[src/rtl/mux_reg_pkg.sv]
// mux_reg_n shared types: output-register FSM state and constants.
// Optional statistics feature is gated by MUX_REG_N_STATS_EN.
package mux_reg_pkg;

  typedef enum logic {
    EMPTY = 1'b0,
    FULL  = 1'b1
  } state_t;

  localparam int SEL_HOLD = 0;
  localparam int STAT_W   = 16;

endpackage

[src/rtl/mux_reg_stats.sv]
// mux_reg_n per-channel saturating transfer counters.
// Only instantiated when MUX_REG_N_STATS_EN is defined.
module mux_reg_stats
  import mux_reg_pkg::*;
#(
  parameter int NCH   = 3,
  parameter int SEL_W = 2
) (
  input  logic              clk,
  input  logic              rst_n,
  input  logic [NCH-1:0]    xfer,
  input  logic [SEL_W-1:0]  stat_sel,
  output logic [STAT_W-1:0] stat_count
);

  logic [STAT_W-1:0] cnt [NCH];
  logic [STAT_W-1:0] rd;

  always_ff @(posedge clk or negedge rst_n) begin
    if (!rst_n) begin
      for (int k = 0; k < NCH; k++) cnt[k] <= '0;
    end else begin
      for (int k = 0; k < NCH; k++)
        if (xfer[k] && cnt[k] != '1)
          cnt[k] <= cnt[k] + 1'b1;
    end
  end

  // indices at or beyond NCH fall through to zero
  always_comb begin
    rd = '0;
    for (int k = 0; k < NCH; k++)
      if (stat_sel == SEL_W'(k)) rd = cnt[k];
  end

  always_ff @(posedge clk or negedge rst_n) begin
    if (!rst_n) stat_count <= '0;
    else        stat_count <= rd;
  end

endmodule

[src/rtl/mux_reg_n.sv]
// mux_reg_n: N-channel select mux feeding a one-word output register.
// Define MUX_REG_N_STATS_EN to add per-channel transfer counters.
module mux_reg_n
  import mux_reg_pkg::*;
#(
  parameter int DATA_W = 8,
  parameter int NCH    = 3,
  parameter int OUT_W  = 16,
  localparam int SEL_W = $clog2(NCH + 1)
) (
  input  logic                  clk,
  input  logic                  rst_n,
  input  logic [NCH*DATA_W-1:0] in_data,
  input  logic [NCH-1:0]        in_valid,
  output logic [NCH-1:0]        in_ready,
  input  logic [SEL_W-1:0]      select,
  output logic [OUT_W-1:0]      out_data,
  output logic                  out_valid,
  input  logic                  out_ready,
`ifdef MUX_REG_N_STATS_EN
  input  logic [SEL_W-1:0]      stat_sel,
  output logic [STAT_W-1:0]     stat_count,
`endif
  output logic                  sel_err
);

  state_t              state;
  logic                can_load;
  logic                sel_bad;
  logic [NCH-1:0]      xfer_vec;
  logic                xfer;
  logic [DATA_W-1:0]   sel_data;

  assign can_load = (state == EMPTY) || out_ready;
  assign sel_bad  = 32'(select) > NCH;

  // rst_n gate keeps every in_ready low while reset is held
  always_comb begin
    in_ready = '0;
    for (int k = 0; k < NCH; k++)
      in_ready[k] = rst_n && can_load &&
                    (select == SEL_W'(k + 1));
  end

  always_comb begin
    sel_data = '0;
    for (int k = 0; k < NCH; k++)
      if (select == SEL_W'(k + 1))
        sel_data = in_data[k*DATA_W +: DATA_W];
  end

  assign xfer_vec  = in_ready & in_valid;
  assign xfer      = |xfer_vec;
  assign out_valid = (state == FULL);

  always_ff @(posedge clk or negedge rst_n) begin
    if (!rst_n) begin
      state    <= EMPTY;
      out_data <= '0;
      sel_err  <= 1'b0;
    end else begin
      sel_err <= sel_bad;
      if (xfer) begin
        out_data <= OUT_W'(sel_data);
        state    <= FULL;
      end else if (state == FULL && out_ready) begin
        state <= EMPTY;
      end
    end
  end

`ifdef MUX_REG_N_STATS_EN
  mux_reg_stats #(
    .NCH   (NCH),
    .SEL_W (SEL_W)
  ) u_stats (
    .clk        (clk),
    .rst_n      (rst_n),
    .xfer       (xfer_vec),
    .stat_sel   (stat_sel),
    .stat_count (stat_count)
  );
`endif

endmodule

[config.mk]
export PLATFORM = asap7
export DESIGN_NAME = mux_reg_n
export DESIGN_NICKNAME = d
export VERILOG_FILES = /design/src/rtl/mux_reg_pkg.sv /design/src/rtl/mux_reg_stats.sv /design/src/rtl/mux_reg_n.sv
export SDC_FILE = /design/constraint.sdc
export NUM_CORES = 1
export LEC_CHECK = 0
export ABC_AREA = 1
export BUFFER_PORTS_ARGS = -buffer_cell BUFx2_ASAP7_75t_R
export CAP_MARGIN = 20
export CORE_MARGIN = 2.5
export CORE_UTILIZATION = 35
export CORNER = BC
export CTS_CLUSTER_SIZE = 8
export DETAILED_ROUTE_END_ITERATION = 10
export PLACE_DENSITY_LB_ADDON = 0.12
export SLEW_MARGIN = 20
export SYNTH_ARGS = -nofsm -noshare
export SYNTH_HDL_FRONTEND = slang
export SYNTH_HIERARCHICAL = 1
export SYNTH_MINIMUM_KEEP_SIZE = 0
export SYNTH_SLANG_ARGS = --single-unit
[constraint.sdc]
# times in ps, capacitances in fF
create_clock -name clk -period 266 [get_ports clk]
set_clock_uncertainty 20 [all_clocks]
set_input_delay 26.6 -clock clk [delete_from_list [all_inputs] [get_ports clk]]
set_output_delay 26.6 -clock clk [all_outputs]
set_load 1 [all_outputs]
# --- After elaboration in Yosys (flattened, before gate mapping) ---
# Index checks and enable logic that the tools add are counted.
totals:
  output_inout_bits: 21
  ff_bits: 9
  in_bits: 32
op_classes:
  mux: 5
  reduce_logical: 8
  eq_ne: 3
  n_bitwise: 2
ops:
  columns: ["cell", "n"]
  rows:
  - ["$mux W8", 3]
  - ["$logic_and A1 B1 Y1", 5]
  - ["$eq A2 B2 Y1 const B", 2]
  - ["$and A3 B3 Y3", 1]
  - ["$reduce_or A3 Y1", 1]
  - ["$eq A2 B1 Y1 const B", 1]
  - ["$mux W1", 2]
  - ["$reduce_bool A2 Y1", 1]
  - ["$logic_or A1 B1 Y1", 1]
  - ["$not A1 Y1", 1]

# --- Depth between registers and ports, before layout ---
# Gate-level depths: netlist (run 1).
logic_depth:
  depth_word: 7
  ltp_mapped: 7
  mapped_depth_nobuf: 7

# --- Worst setup path before layout (run 1) ---
# OpenSTA, ideal clock, no wires.
synth_path:
  kind: "flip-flop to flip-flop"
  from: "reg state (netlist: out_valid)"
  to: "reg out_data[0]"
  n_path_buf: 0
  period_less_slack_ps: 191.1
  t_arrival_ps: 156.1
  setup_slack_ps: 74.9
  required_ps: 231.0
  setup_time_ps: 15.0
  path_stages_with_launch: 6
  cell_sequence: "DFFASRHQNx1 OAI21x1 NOR3x1 NOR2x1 NAND3x1 NAND2x2"
synth_via:
  elab_chain_cells: 6
  word_cells_on_any_way: 8
  classes_between: "bitwise (2); reduce/logical (6)"
synth_lines:
  columns: ["item", "line", "source"]
  rows:
  - ["start, declared", "mux_reg_n.sv:27", "state_t state;"]
  - ["start signal, assigned", "mux_reg_n.sv:58", "state <= EMPTY;"]
  - ["start signal, assigned", "mux_reg_n.sv:65", "state <= FULL;"]
  - ["start signal, assigned", "mux_reg_n.sv:67", "state <= EMPTY;"]
  - ["$not A1 Y1 (*)", "mux_reg_n.sv:34", "assign can_load = (state == EMPTY) || out_ready;"]
  - ["$logic_or A1 B1 Y1 (*)", "mux_reg_n.sv:34", null]
  - ["$logic_and A1 B1 Y1 (*)", "mux_reg_n.sv:41", "in_ready[k] = rst_n && can_load &&"]
  - ["$logic_and A1 B1 Y1", "mux_reg_n.sv:41", null]
  - ["$and A3 B3 Y3 (*)", "mux_reg_n.sv:52", "assign xfer_vec = in_ready & in_valid;"]
  - ["$reduce_or A3 Y1 (*)", "mux_reg_n.sv:53", "assign xfer = |xfer_vec;"]
  - ["end signal, assigned", "mux_reg_n.sv:64", "out_data <= OUT_W'(sel_data);"]
  - ["end, declared", "mux_reg_n.sv:17", "output logic [OUT_W-1:0] out_data,"]
# Mark *: on every way between the ends. The rest lies on a longest branch, timed or not.
# A chain may end at the register's enable or synchronous reset.

# --- Worst setup path after layout (run 1) ---
layout_path:
  from: "reg state (netlist: out_valid)"
  to: "reg out_data[1]"
# The elaborated chain is that of the path after synthesis.

==> results_tabular.tex, run 1 <==
\begin{tabular}{lr}
\hline
Metric & Value \\
\hline
\multicolumn{2}{l}{\textbf{Timing}} \\
\quad Fin. Hold Viols & 0 \\
\quad Number of pins with negative max-slew slack in the final report & 0 \\
\quad Finish-stage setup viols & 0 \\
\quad Transition at the pin with the smallest max-transition slack & 76.7 ps \\
\quad Part of the cycle the worst path needs & 76.1\% \\
\quad Setup repair after global routing missed its margin & false \\
\quad Top achievable clock speed & 4940 MHz \\
\quad Worst max-slew margin expressed relative to the limit & 76.0\% \\
\quad Setup TNS after final layout & 0 ps \\
\quad Final critical path time including I/O delays and setup & 202 ps \\
\multicolumn{2}{l}{\textbf{Power and ir drop}} \\
\quad Power density of the placed cells & 10100 nW/µm² \\
\quad Sequential cell fraction of total power & 31.6\% \\
\quad Peak ir drop on the vdd network & 1.96 mV \\
\quad Switching share of power & 39.1\% \\
\quad Clock network fraction of total power & 19.3\% \\
\quad Internal portion of total power & 0.115 mW \\
\quad Switching pwr & 0.0739 mW \\
\quad Leakage power figure & 10.2 nW \\
\quad Share of total power in combinational logic & 49.1\% \\
\multicolumn{2}{l}{\textbf{Floorplanning}} \\
\quad \# rows & 22 \\
\quad Total I/O pin count & 53 \\
\quad X dimension of the die & 11.3 µm \\
\quad Die area & 127 µm² \\
\quad Die height & 11.3 µm \\
\quad Core box area & 36.9 µm² \\
\quad Starting Density & 37.1\% \\
\multicolumn{2}{l}{\textbf{Cells and area}} \\
\quad Share of final-layout standard cells stronger than drive strength 1 & 39.5\% \\
\quad Filler Cells Inserted & 208 \\
\quad Final standard cell count with taps included and fillers excluded & 211 \\
\quad N\_diodes & 0 \\
\quad Area added between synthesis and finish & 36.8\% \\
\quad Net count of the finished layout & 200 \\
\multicolumn{2}{l}{\textbf{Synth}} \\
\quad Most frequently used flop master after synthesis & DFFASRHQNx1 \\
\quad Average size of a mapped cell & 0.126 µm² \\
\quad Flop and latch count out of synthesis & 9 \\
\quad Top-area cell type share of the netlist area & 24.9\% \\
\quad Number of instances in the synthesized netlist & 109 \\
\quad Library cell with the largest summed area after synthesis & DFFASRHQNx1 \\
\quad Most used standard cell by instance count after synthesis & NAND2x1 \\
\quad FFs w/ async S/R, synth & 100\% \\
\quad Count of yosys warnings during synthesis & 32 \\
\quad Synthesized cell area & 13.7 µm² \\
\quad Top post-synthesis cells by area & DFFASRHQNx1, NAND3x1, NAND2x1 \\
\quad Sequential cell area fraction in the yosys report & 24.9\% \\
\quad List of most frequent post-synthesis cells & NAND2x1, NAND3x1, INVx1 \\
\quad Number of library cell types mapped by synthesis & 15 \\
\multicolumn{2}{l}{\textbf{Place}} \\
\quad Detailed-placement wirelength estimate & 311 µm \\
\quad Placed cell count & 203 \\
\quad Port Buffer Count & 43 \\
\quad Routability congestion estimate from global placement & 0.472 \\
\multicolumn{2}{l}{\textbf{Drt}} \\
\quad Detail-routed via count per cell & 4.54 \\
\quad Total wire length after detailed routing & 327 µm \\
\quad Number of nets with antenna violations after routing & 0 \\
\quad Average detailed-routed wire length per instance & 1.55 µm \\
\quad Drt initial violations & 7 \\
\quad 1st-pass router iterations & 3 \\
\quad Total M3 wirelength after detailed routing & 128 µm \\
\quad M4 wire len & 57 µm \\
\quad Total via count in the routed design & 957 \\
\quad Routed length on M2 & 111 µm \\
\quad Number of DRC violations after detailed routing & 0 \\
\multicolumn{2}{l}{\textbf{GRT}} \\
\quad Via count of the first global-routing pass & 1037 \\
\quad All-layer global routing usage & 3.31\% \\
\quad Global-route wire length before repair & 515 µm \\
\quad Overflow left after global routing & 0 \\
\quad Maximum number of pins on one net before global-route repair & 10 \\
\multicolumn{2}{l}{\textbf{Worst setup path}} \\
\quad CP endpoint kind & register \\
\quad CP Launch Type & register \\
\quad Required time at the worst-slack endpoint & 260 ps \\
\quad Worst Setup Path Type & reg -> reg \\
\quad Worst-path maximum fanout & 8 \\
\quad Critical path arrival & 197 ps \\
\multicolumn{2}{l}{\textbf{Clock tree}} \\
\quad Maximum level of the CTS H-tree & 1 \\
\quad CTS sink count & 9 \\
\quad Number of buffers created by CTS & 3 \\
\quad Clock Tree Root & BUFx2 \\
\quad Number of buffers inserted by post-CTS setup repair & 0 \\
\quad Clock-pin slew on the worst setup and hold paths & 12 ps \\
\quad Cts repair resizes & 0 \\
\quad TritonCTS clock tree & built \\
\quad Later-pin clock latency in the skew report & 28 ps \\
\quad Longest Clk Path Bufs & 2 \\
\multicolumn{2}{l}{\textbf{Min path}} \\
\quad Tightest Hold Check Type & in -> async \\
\multicolumn{2}{l}{\textbf{Job}} \\
\quad Max-cap check violation count & 0 \\
\multicolumn{2}{l}{\textbf{Run status}} \\
\quad Outcome & finished clean \\
\hline
\end{tabular}
[power by group through the flow]
stage | logic, mW | clock network [mW] | registers, mW
after floorplan | 0.0637 | 0 | 0.0605
after CTS | 0.0949 | 0.0369 | 0.0598
after global placement | 0.0924 | 0 | 0.0607
after detailed placement | 0.0934 | 0 | 0.0608
after global routing | 0.0996 | 0.0386 | 0.0602
final | 0.0927 | 0.0364 | 0.0598
[stage by stage]
stage	setup slack (ps)	hold WS [ps]	utilization (%)	power, mW	area [µm²]
detailed placement	65.0	11.4	49.2	0.154	18.2
floorplan	74.9	-10.3	-	0.124	14.4
CTS	62.7	3.07	50.8	0.192	18.7
global placement	68.9	11.4	49.2	0.153	18.2
finish	63.6	1.67	50.8	0.189	18.7
global route	56.0	3.54	50.8	0.198	18.7
[registers in the layout (all words and copies together), names as in the netlist]
signal     cells
out_valid      1
out_data       8
[layer usage]
metal	global-route usage [%]	part of all wire [%]	up-vias
M7	0	0	-
M6	0	0	0
M5	2.23	8.9	0
M4	3.31	17	22
M3	5.40	39	60
M2	5.68	34	451
M1	-	-	424
[critical path, cell delays in order (launching register included)]
cell and delay, ps:
DFFASRHQNx1 50, OAI21x1 32, NOR3x1 16, NOR2x1 38
NAND3x1 18, NAND2x2 10
[layout by cell type (no fill, tap or decap)]
cell / synthesis / routed
NOR3x1: 2 / 2
OAI21x1: 10 / 10
NAND2x1: 28 / 28
INVx1: 15 / 15
DFFASRHQNx1: 9 / 9
INVx8: 1 / 1
TIELOx1: 1 / 9
NAND3x1: 16 / 16
TIEHIx1: 1 / 9
INVx3: 1 / 1
NOR2x2: 2 / 2
AND2x4: 1 / 1
BUFx2: 9 / 51
NAND2x2: 10 / 10
NOR2x1: 3 / 3
[cells by family (layout without fill, tap and decap cells)]
logic type      Yosys count  count (layout)  synth area share, %
other cells               2              18                0.639
simple gates             62              62                 54.7
flops                     9               9                 24.9
buf+inv                  26              68                 11.2
compound gates           10              10                 8.52
[layout make-up]
cell class | count | area (µm²) | area share [%]
tie | 18 | 0.787 | 4.20
sequential | 9 | 3.41 | 18.2
tap | 44 | 1.28 | 6.85
timing repair buffer | 47 | 3.43 | 18.3
clock buffer | 4 | 0.292 | 1.56
multi-input combinational | 72 | 8.66 | 46.2
inverter | 17 | 0.875 | 4.67
[path summary, 6_finish.rpt]
check | startpoint | endpoint | slack, ps | cells past startpoint
max | out_valid | out_data[1] | 64 | 5
min | rst_n | out_data[1] | 2 | 3
max reg2reg | out_valid | out_data[1] | 64 | 5
min reg2reg | out_valid | out_valid | 23 | 1
max in group asynchronous | rst_n | out_data[7] | 211 | 3
min in group clk | in_data[10] | out_data[2] | 4 | 5
[timing repair]
item	CTS	global route
hold buffers	4	0
endpoints found under the setup margin	0	0
endpoints found under the hold margin	10	0
Note: power is estimated with default switching activity, not from simulation.
==> run 2: changes to the inputs <==
--- a/config.mk
+++ b/config.mk
@@ -5,7 +5,7 @@
 export SDC_FILE = /design/constraint.sdc
 export NUM_CORES = 1
 export LEC_CHECK = 0
-export ABC_AREA = 1
+export ABC_AREA = 0
 export BUFFER_PORTS_ARGS = -buffer_cell BUFx2_ASAP7_75t_R
 export CAP_MARGIN = 20
 export CORE_MARGIN = 2.5
==> constraint.sdc (replaced) <==
# times in ps, capacitances in fF
create_clock -name clk -period 200 [get_ports clk]
set_clock_uncertainty 20 [all_clocks]
set_input_delay 20 -clock clk [delete_from_list [all_inputs] [get_ports clk]]
set_output_delay 20 -clock clk [all_outputs]
set_load 1 [all_outputs]
==> results_tabular.tex, run 2 <==
\begin{tabular}{lr}
\hline
Metric & Value \\
\hline
\multicolumn{2}{l}{\textbf{Clock tree}} \\
\quad Clock-pin slew on the worst setup and hold paths & 13 ps \\
\quad Number of buffers created by CTS & 3 \\
\quad Later-pin clock latency in the skew report & 28 ps \\
\quad Cts repair resizes & 0 \\
\quad CTS sink count & 9 \\
\quad Longest Clk Path Bufs & 2 \\
\quad Hold-fix buffer count after cts & 7 \\
\quad Clock Tree Root & BUFx2 \\
\quad Number of buffers inserted by post-CTS setup repair & 0 \\
\quad TritonCTS clock tree & built \\
\quad Maximum level of the CTS H-tree & 1 \\
\multicolumn{2}{l}{\textbf{Power and ir drop}} \\
\quad Switching share of power & 30.7\% \\
\quad Power density of the placed cells & 15100 nW/µm² \\
\quad Internal portion of total power & 0.163 mW \\
\quad Share of total power in combinational logic & 46.3\% \\
\quad Clock network fraction of total power & 21.2\% \\
\quad Switching pwr & 0.0722 mW \\
\quad Sequential cell fraction of total power & 32.5\% \\
\quad Total power after layout & 0.235 mW \\
\quad Leakage power figure & 7.24 nW \\
\quad Peak ir drop on the vdd network & 5.78 mV \\
\multicolumn{2}{l}{\textbf{Job}} \\
\quad Max-cap check violation count & 0 \\
\multicolumn{2}{l}{\textbf{Cells and area}} \\
\quad Top reg by flops & out\_data \\
\quad Final standard cell count with taps included and fillers excluded & 188 \\
\quad Area used by sequential logic in the layout & 3.41 µm² \\
\quad Filler Cells Inserted & 171 \\
\quad Net count of the finished layout & 183 \\
\quad N\_diodes & 0 \\
\quad Share of final-layout standard cells stronger than drive strength 1 & 58.0\% \\
\quad Largest register FFs & 8 \\
\quad Area added between synthesis and finish & 50.8\% \\
\quad Post-route cell area & 15.5 µm² \\
\quad Area of the multi-input gates & 5.38 µm² \\
\quad Top library cells by usage in the layout, fill and taps aside & BUFx2, INVx1, AND2x2 \\
\quad Most frequent standard cell in the layout excluding fill and tap cells & BUFx2 \\
\multicolumn{2}{l}{\textbf{Worst setup path}} \\
\quad Critical Path, Cell by Cell & OA21x2, NAND2x1, OAI21x1, AO21x2 \\
\quad Required time at the worst-slack endpoint & 195 ps \\
\quad Worst Setup Path Type & reg -> reg \\
\quad Flop-to-flop setup slack & 21 ps \\
\quad Worst-path maximum fanout & 9 \\
\quad Worst flop-to-flop path endpoint & out\_data[3] \\
\quad Slowest CP cell & DFFASRHQNx1 \\
\quad CP Launch Type & register \\
\quad Launch point of the worst reg-to-reg path & out\_valid \\
\quad Slowest stage delay, CP & 48 ps \\
\quad Crit path buffers/inverters & 0 \\
\quad Reg2reg path depth & 4 \\
\quad Gate family responsible for the most delay along the worst path & compound AO/OA/AOI/OAI gates \\
\quad CP endpoint kind & register \\
\quad Critical path arrival & 175 ps \\
\multicolumn{2}{l}{\textbf{Place}} \\
\quad Setup slack after placement & 23.2 ps \\
\quad Post-place instance area & 14.4 µm² \\
\quad Port Buffer Count & 43 \\
\quad Routability congestion estimate from global placement & 0.501 \\
\quad Placed cell count & 173 \\
\quad Detailed-placement wirelength estimate & 292 µm \\
\multicolumn{2}{l}{\textbf{Timing}} \\
\quad Fin. Hold Viols & 0 \\
\quad Part of the cycle the worst path needs & 89.7\% \\
\quad Setup TNS after final layout & 0 ps \\
\quad PnR worst setup slack & 20.6 ps \\
\quad Final critical path time including I/O delays and setup & 179 ps \\
\quad Top achievable clock speed & 5580 MHz \\
\quad Number of pins with negative max-slew slack in the final report & 0 \\
\quad Transition at the pin with the smallest max-transition slack & 47.9 ps \\
\quad Worst max-slew margin expressed relative to the limit & 85.0\% \\
\quad Finish-stage setup viols & 0 \\
\quad Setup repair after global routing missed its margin & false \\
\multicolumn{2}{l}{\textbf{Drt}} \\
\quad Total M3 wirelength after detailed routing & 125 µm \\
\quad Drt initial violations & 22 \\
\quad Detail-routed via count per cell & 5.12 \\
\quad M4 wire len & 72 µm \\
\quad Total wire length after detailed routing & 328 µm \\
\quad Routed length on M2 & 95 µm \\
\quad Number of nets with antenna violations after routing & 0 \\
\quad Average detailed-routed wire length per instance & 1.74 µm \\
\quad Total via count in the routed design & 962 \\
\quad 1st-pass router iterations & 3 \\
\quad Number of DRC violations after detailed routing & 0 \\
\multicolumn{2}{l}{\textbf{Synth}} \\
\quad Top-area cell type share of the netlist area & 33.2\% \\
\quad Top post-synthesis cells by area & DFFASRHQNx1, AO22x1, OA211x2 \\
\quad FFs w/ async S/R, synth & 100\% \\
\quad Average size of a mapped cell & 0.118 µm² \\
\quad Flop and latch count out of synthesis & 9 \\
\quad Most frequently used flop master after synthesis & DFFASRHQNx1 \\
\quad List of most frequent post-synthesis cells & INVx1, AND2x2, BUFx2 \\
\quad Count of yosys warnings during synthesis & 32 \\
\quad Sequential cell area fraction in the yosys report & 33.2\% \\
\quad Number of library cell types mapped by synthesis & 18 \\
\quad Number of instances in the synthesized netlist & 87 \\
\quad Most used standard cell by instance count after synthesis & INVx1 \\
\quad Synthesized cell area & 10.3 µm² \\
\quad Library cell with the largest summed area after synthesis & DFFASRHQNx1 \\
\multicolumn{2}{l}{\textbf{Floorplanning}} \\
\quad \# rows & 19 \\
\quad Core box area & 27.4 µm² \\
\quad Die area & 109 µm² \\
\quad Die height & 10.4 µm \\
\quad Starting Density & 37.5\% \\
\quad X dimension of the die & 10.4 µm \\
\quad Total I/O pin count & 53 \\
\multicolumn{2}{l}{\textbf{GRT}} \\
\quad Global-route wire length before repair & 483 µm \\
\quad All-layer global routing usage & 3.58\% \\
\quad Via count of the first global-routing pass & 938 \\
\quad Overflow left after global routing & 0 \\
\quad Maximum number of pins on one net before global-route repair & 15 \\
\multicolumn{2}{l}{\textbf{Min path}} \\
\quad Number of cells on the worst hold path & 3 \\
\quad WHS Endpoint & out\_data[1] \\
\quad Tightest Hold Check Type & in -> reg \\
\quad Critical hold path startpoint & in\_data[1] \\
\multicolumn{2}{l}{\textbf{Run status}} \\
\quad Outcome & finished clean \\
\hline
\end{tabular}
## run 2: kinds of logic (layout without fill, tap and decap cells)
kind of cell	count (synthesis)	in the layout	share of synthesized area, %
flip-flops	9	9	33.2
buffers and inverters	24	71	13.6
AND/OR/NAND/NOR	15	15	13.0
other	2	18	0.851
AO/OA/AOI/OAI	37	37	39.3
## run 2: worst reg2reg max path, stage by stage (launching register included)
cell	delay, ps
DFFASRHQNx1	48
OA21x2	25
NAND2x1	20
OAI21x1	33
AO21x2	20
## run 2: worst max-delay path by stage
| stage | from | end | depth (start not counted) |
|---|---|---|---|
| detailed placement | out_valid | out_data[3] | 4 |
| global placement | out_valid | out_data[6] | 4 |
| global route | out_valid | out_data[3] | 4 |
| CTS | out_valid | out_data[3] | 4 |
| floorplan | out_valid | out_data[0] | 4 |
| finish | out_valid | out_data[3] | 4 |
## run 2: layer usage
metal / part of all wire [%] / track usage (%)
M2: 29 / 5.20
M5: 11 / 2.81
M6: 0 / 0
M7: 0 / 0
M3: 38 / 5.46
M4: 22 / 4.83
## run 2: through the flow
| step | utilization, % | hold WS (ps) |
|---|---|---|
| 2_1_floorplan | - | -16.9 |
| 3_3_place_gp | 52.5 | 4.98 |
| 3_5_place_dp | 52.5 | 4.80 |
| 4_1_cts | 55.4 | 0.0494 |
| 5_1_grt | 56.5 | 0.156 |
| 6_report | 56.5 | 0.804 |
## run 2: power by group through the flow
stage | clock network [mW] | logic (mW) | registers, mW
after global routing | 0.0532 | 0.115 | 0.0771
final | 0.0498 | 0.109 | 0.0763
after detailed placement | 0 | 0.105 | 0.0774
after CTS | 0.0500 | 0.109 | 0.0762
after floorplan | 0 | 0.0717 | 0.0768
after global placement | 0 | 0.105 | 0.0772
## run 2: layout make-up
cell class | instances | area share, %
multi-input combinational | 52 | 34.7
inverter | 13 | 3.76
tie | 18 | 5.08
clock buffer | 4 | 1.88
tap | 38 | 7.15
timing repair buffer | 54 | 25.4
sequential | 9 | 22.0
==> run 3: changes to the inputs <==
==> constraint.sdc (replaced) <==
# times in ps, capacitances in fF
create_clock -name clk -period 170 [get_ports clk]
set_clock_uncertainty 20 [all_clocks]
set_input_delay 17 -clock clk [delete_from_list [all_inputs] [get_ports clk]]
set_output_delay 17 -clock clk [all_outputs]
set_load 1 [all_outputs]
==> results_tabular.tex, run 3 (synthesized netlist as in run 2, its figures left out) <==
\begin{tabular}{lr}
\hline
Metric & Value \\
\hline
\multicolumn{2}{l}{\textbf{Floorplanning}} \\
\quad Die height & 10.4 µm \\
\quad Core box area & 27.4 µm² \\
\quad \# rows & 19 \\
\quad Die area & 109 µm² \\
\quad Total I/O pin count & 53 \\
\quad X dimension of the die & 10.4 µm \\
\quad Starting Density & 37.5\% \\
\multicolumn{2}{l}{\textbf{Cells and area}} \\
\quad Top reg by flops & out\_data \\
\quad Filler Cells Inserted & 164 \\
\quad N\_diodes & 0 \\
\quad Area of the multi-input gates & 5.48 µm² \\
\quad Share of final-layout standard cells stronger than drive strength 1 & 59.7\% \\
\quad Net count of the finished layout & 192 \\
\quad Area added between synthesis and finish & 58.6\% \\
\quad Top library cells by usage in the layout, fill and taps aside & BUFx2, INVx1, AND2x2 \\
\quad Largest register FFs & 8 \\
\quad Most frequent standard cell in the layout excluding fill and tap cells & BUFx2 \\
\quad Area used by sequential logic in the layout & 3.41 µm² \\
\multicolumn{2}{l}{\textbf{Run status}} \\
\quad Violated checks & setup timing \\
\quad Outcome & finished with violations \\
\multicolumn{2}{l}{\textbf{Timing}} \\
\quad Worst max-slew margin expressed relative to the limit & 85.1\% \\
\quad Part of the cycle the worst path needs & 106\% \\
\quad Transition at the pin with the smallest max-transition slack & 47.8 ps \\
\quad Setup TNS after final layout & -101 ps \\
\quad Fin. Hold Viols & 0 \\
\quad Number of pins with negative max-slew slack in the final report & 0 \\
\quad Setup repair after global routing missed its margin & true \\
\quad Top achievable clock speed & 5570 MHz \\
\quad PnR worst setup slack & -9.61 ps \\
\quad Final critical path time including I/O delays and setup & 180 ps \\
\quad Finish-stage setup viols & 12 \\
\multicolumn{2}{l}{\textbf{Place}} \\
\quad Port Buffer Count & 43 \\
\quad Detailed-placement wirelength estimate & 303 µm \\
\quad Routability congestion estimate from global placement & 0.515 \\
\quad Setup slack after placement & -0.980 ps \\
\multicolumn{2}{l}{\textbf{Drt}} \\
\quad 1st-pass router iterations & 4 \\
\quad Total via count in the routed design & 1073 \\
\quad Average detailed-routed wire length per instance & 1.79 µm \\
\quad Detail-routed via count per cell & 5.45 \\
\quad Number of DRC violations after detailed routing & 0 \\
\quad Total wire length after detailed routing & 353 µm \\
\quad Number of nets with antenna violations after routing & 0 \\
\quad Drt initial violations & 10 \\
\multicolumn{2}{l}{\textbf{Clock tree}} \\
\quad TritonCTS clock tree & built \\
\quad Maximum level of the CTS H-tree & 1 \\
\quad CTS sink count & 9 \\
\quad Later-pin clock latency in the skew report & 28 ps \\
\quad Clock-pin slew on the worst setup and hold paths & 13 ps \\
\quad Longest Clk Path Bufs & 2 \\
\quad Clock Tree Root & BUFx2 \\
\quad Number of buffers created by CTS & 3 \\
\multicolumn{2}{l}{\textbf{Worst setup path}} \\
\quad Launch point of the worst reg-to-reg path & out\_valid \\
\quad Worst flop-to-flop path endpoint & out\_data[6] \\
\quad Worst Setup Path Type & reg -> reg \\
\quad Flop-to-flop setup slack & -10 ps \\
\quad CP Launch Type & register \\
\quad Required time at the worst-slack endpoint & 174 ps \\
\quad CP endpoint kind & register \\
\quad Reg2reg path depth & 5 \\
\quad Worst-path maximum fanout & 5 \\
\quad Critical path arrival & 184 ps \\
\multicolumn{2}{l}{\textbf{GRT}} \\
\quad Maximum number of pins on one net before global-route repair & 12 \\
\quad Global-route wire length before repair & 535 µm \\
\quad Via count of the first global-routing pass & 1056 \\
\quad All-layer global routing usage & 3.87\% \\
\quad Overflow left after global routing & 0 \\
\multicolumn{2}{l}{\textbf{Job}} \\
\quad Max-cap check violation count & 0 \\
\multicolumn{2}{l}{\textbf{Power and ir drop}} \\
\quad Total power after layout & 0.284 mW \\
\quad Leakage power figure & 7.87 nW \\
\quad Power density of the placed cells & 17400 nW/µm² \\
\quad Peak ir drop on the vdd network & 7.62 mV \\
\multicolumn{2}{l}{\textbf{Min path}} \\
\quad Number of cells on the worst hold path & 3 \\
\quad Tightest Hold Check Type & in -> reg \\
\quad WHS Endpoint & out\_data[5] \\
\quad Critical hold path startpoint & select[1] \\
\hline
\end{tabular}
-- run 3: metal layers --
layer  routed length (µm)  vias up  GRT usage (%)
M7                      0        -              0
M6                      0        0              0
M5                     25        0           2.14
M4                     75       29           4.46
M3                    147       85           7.15
M2                    104      538           5.58
M1                      -      421              -
-- run 3: metrics by stage --
step,area [µm²],instances,util (%),hold WS [ps]
after global placement,14.8,177,53.8,-6.30
final,16.3,197,59.4,3.92
after detailed placement,14.8,177,53.8,-5.88
after global routing,16.3,197,59.4,4.25
after CTS,16.3,197,59.4,3.79
after floorplan,11.0,103,-,-19.9
-- run 3: worst max path at each step --
stage	end	from	slack [ps]
finish	out_data[6]	out_valid	-10
global route	in_ready[0]	out_valid	-13
CTS	in_ready[1]	out_valid	-9
detailed placement	out_data[0]	out_valid	-1
global placement	out_data[2]	out_valid	0.8
floorplan	out_data[0]	out_valid	4
-- run 3: cell type report --
cell class	instances	share of cell area, %
multi-input combinational	53	33.6
timing repair buffer	62	28.4
sequential	9	20.9
tap	38	6.80
tie	18	4.83
inverter	13	3.58
clock buffer	4	1.79
-- run 3: power breakdown --
group | leakage [nW] | internal [mW] | switching, mW
registers | 0.990 | 0.0840 | 0.00527
logic | 6.71 | 0.0818 | 0.0548
clock network | 0.174 | 0.0311 | 0.0272
total | 7.87 | 0.197 | 0.0872
-- run 3: critical path, stage by stage (launching register included) --
cell and delay [ps]:
DFFASRHQNx1 46, BUFx3 17, OAI21x1 8, OR4x2 37, OA211x2 29, AO21x2 18
-- run 3: what timing repair did --
| item | CTS | global route |
|---|---|---|
| endpoints found under the hold margin | 18 | 0 |
| setup endpoints to repair | 12 | 12 |
| pin swaps | 2 | 0 |
| setup buffers | 1 | 0 |
| hold buffers | 14 | 0 |
| gates resized for setup | 3 | 0 |
| cloned | 1 | 0 |
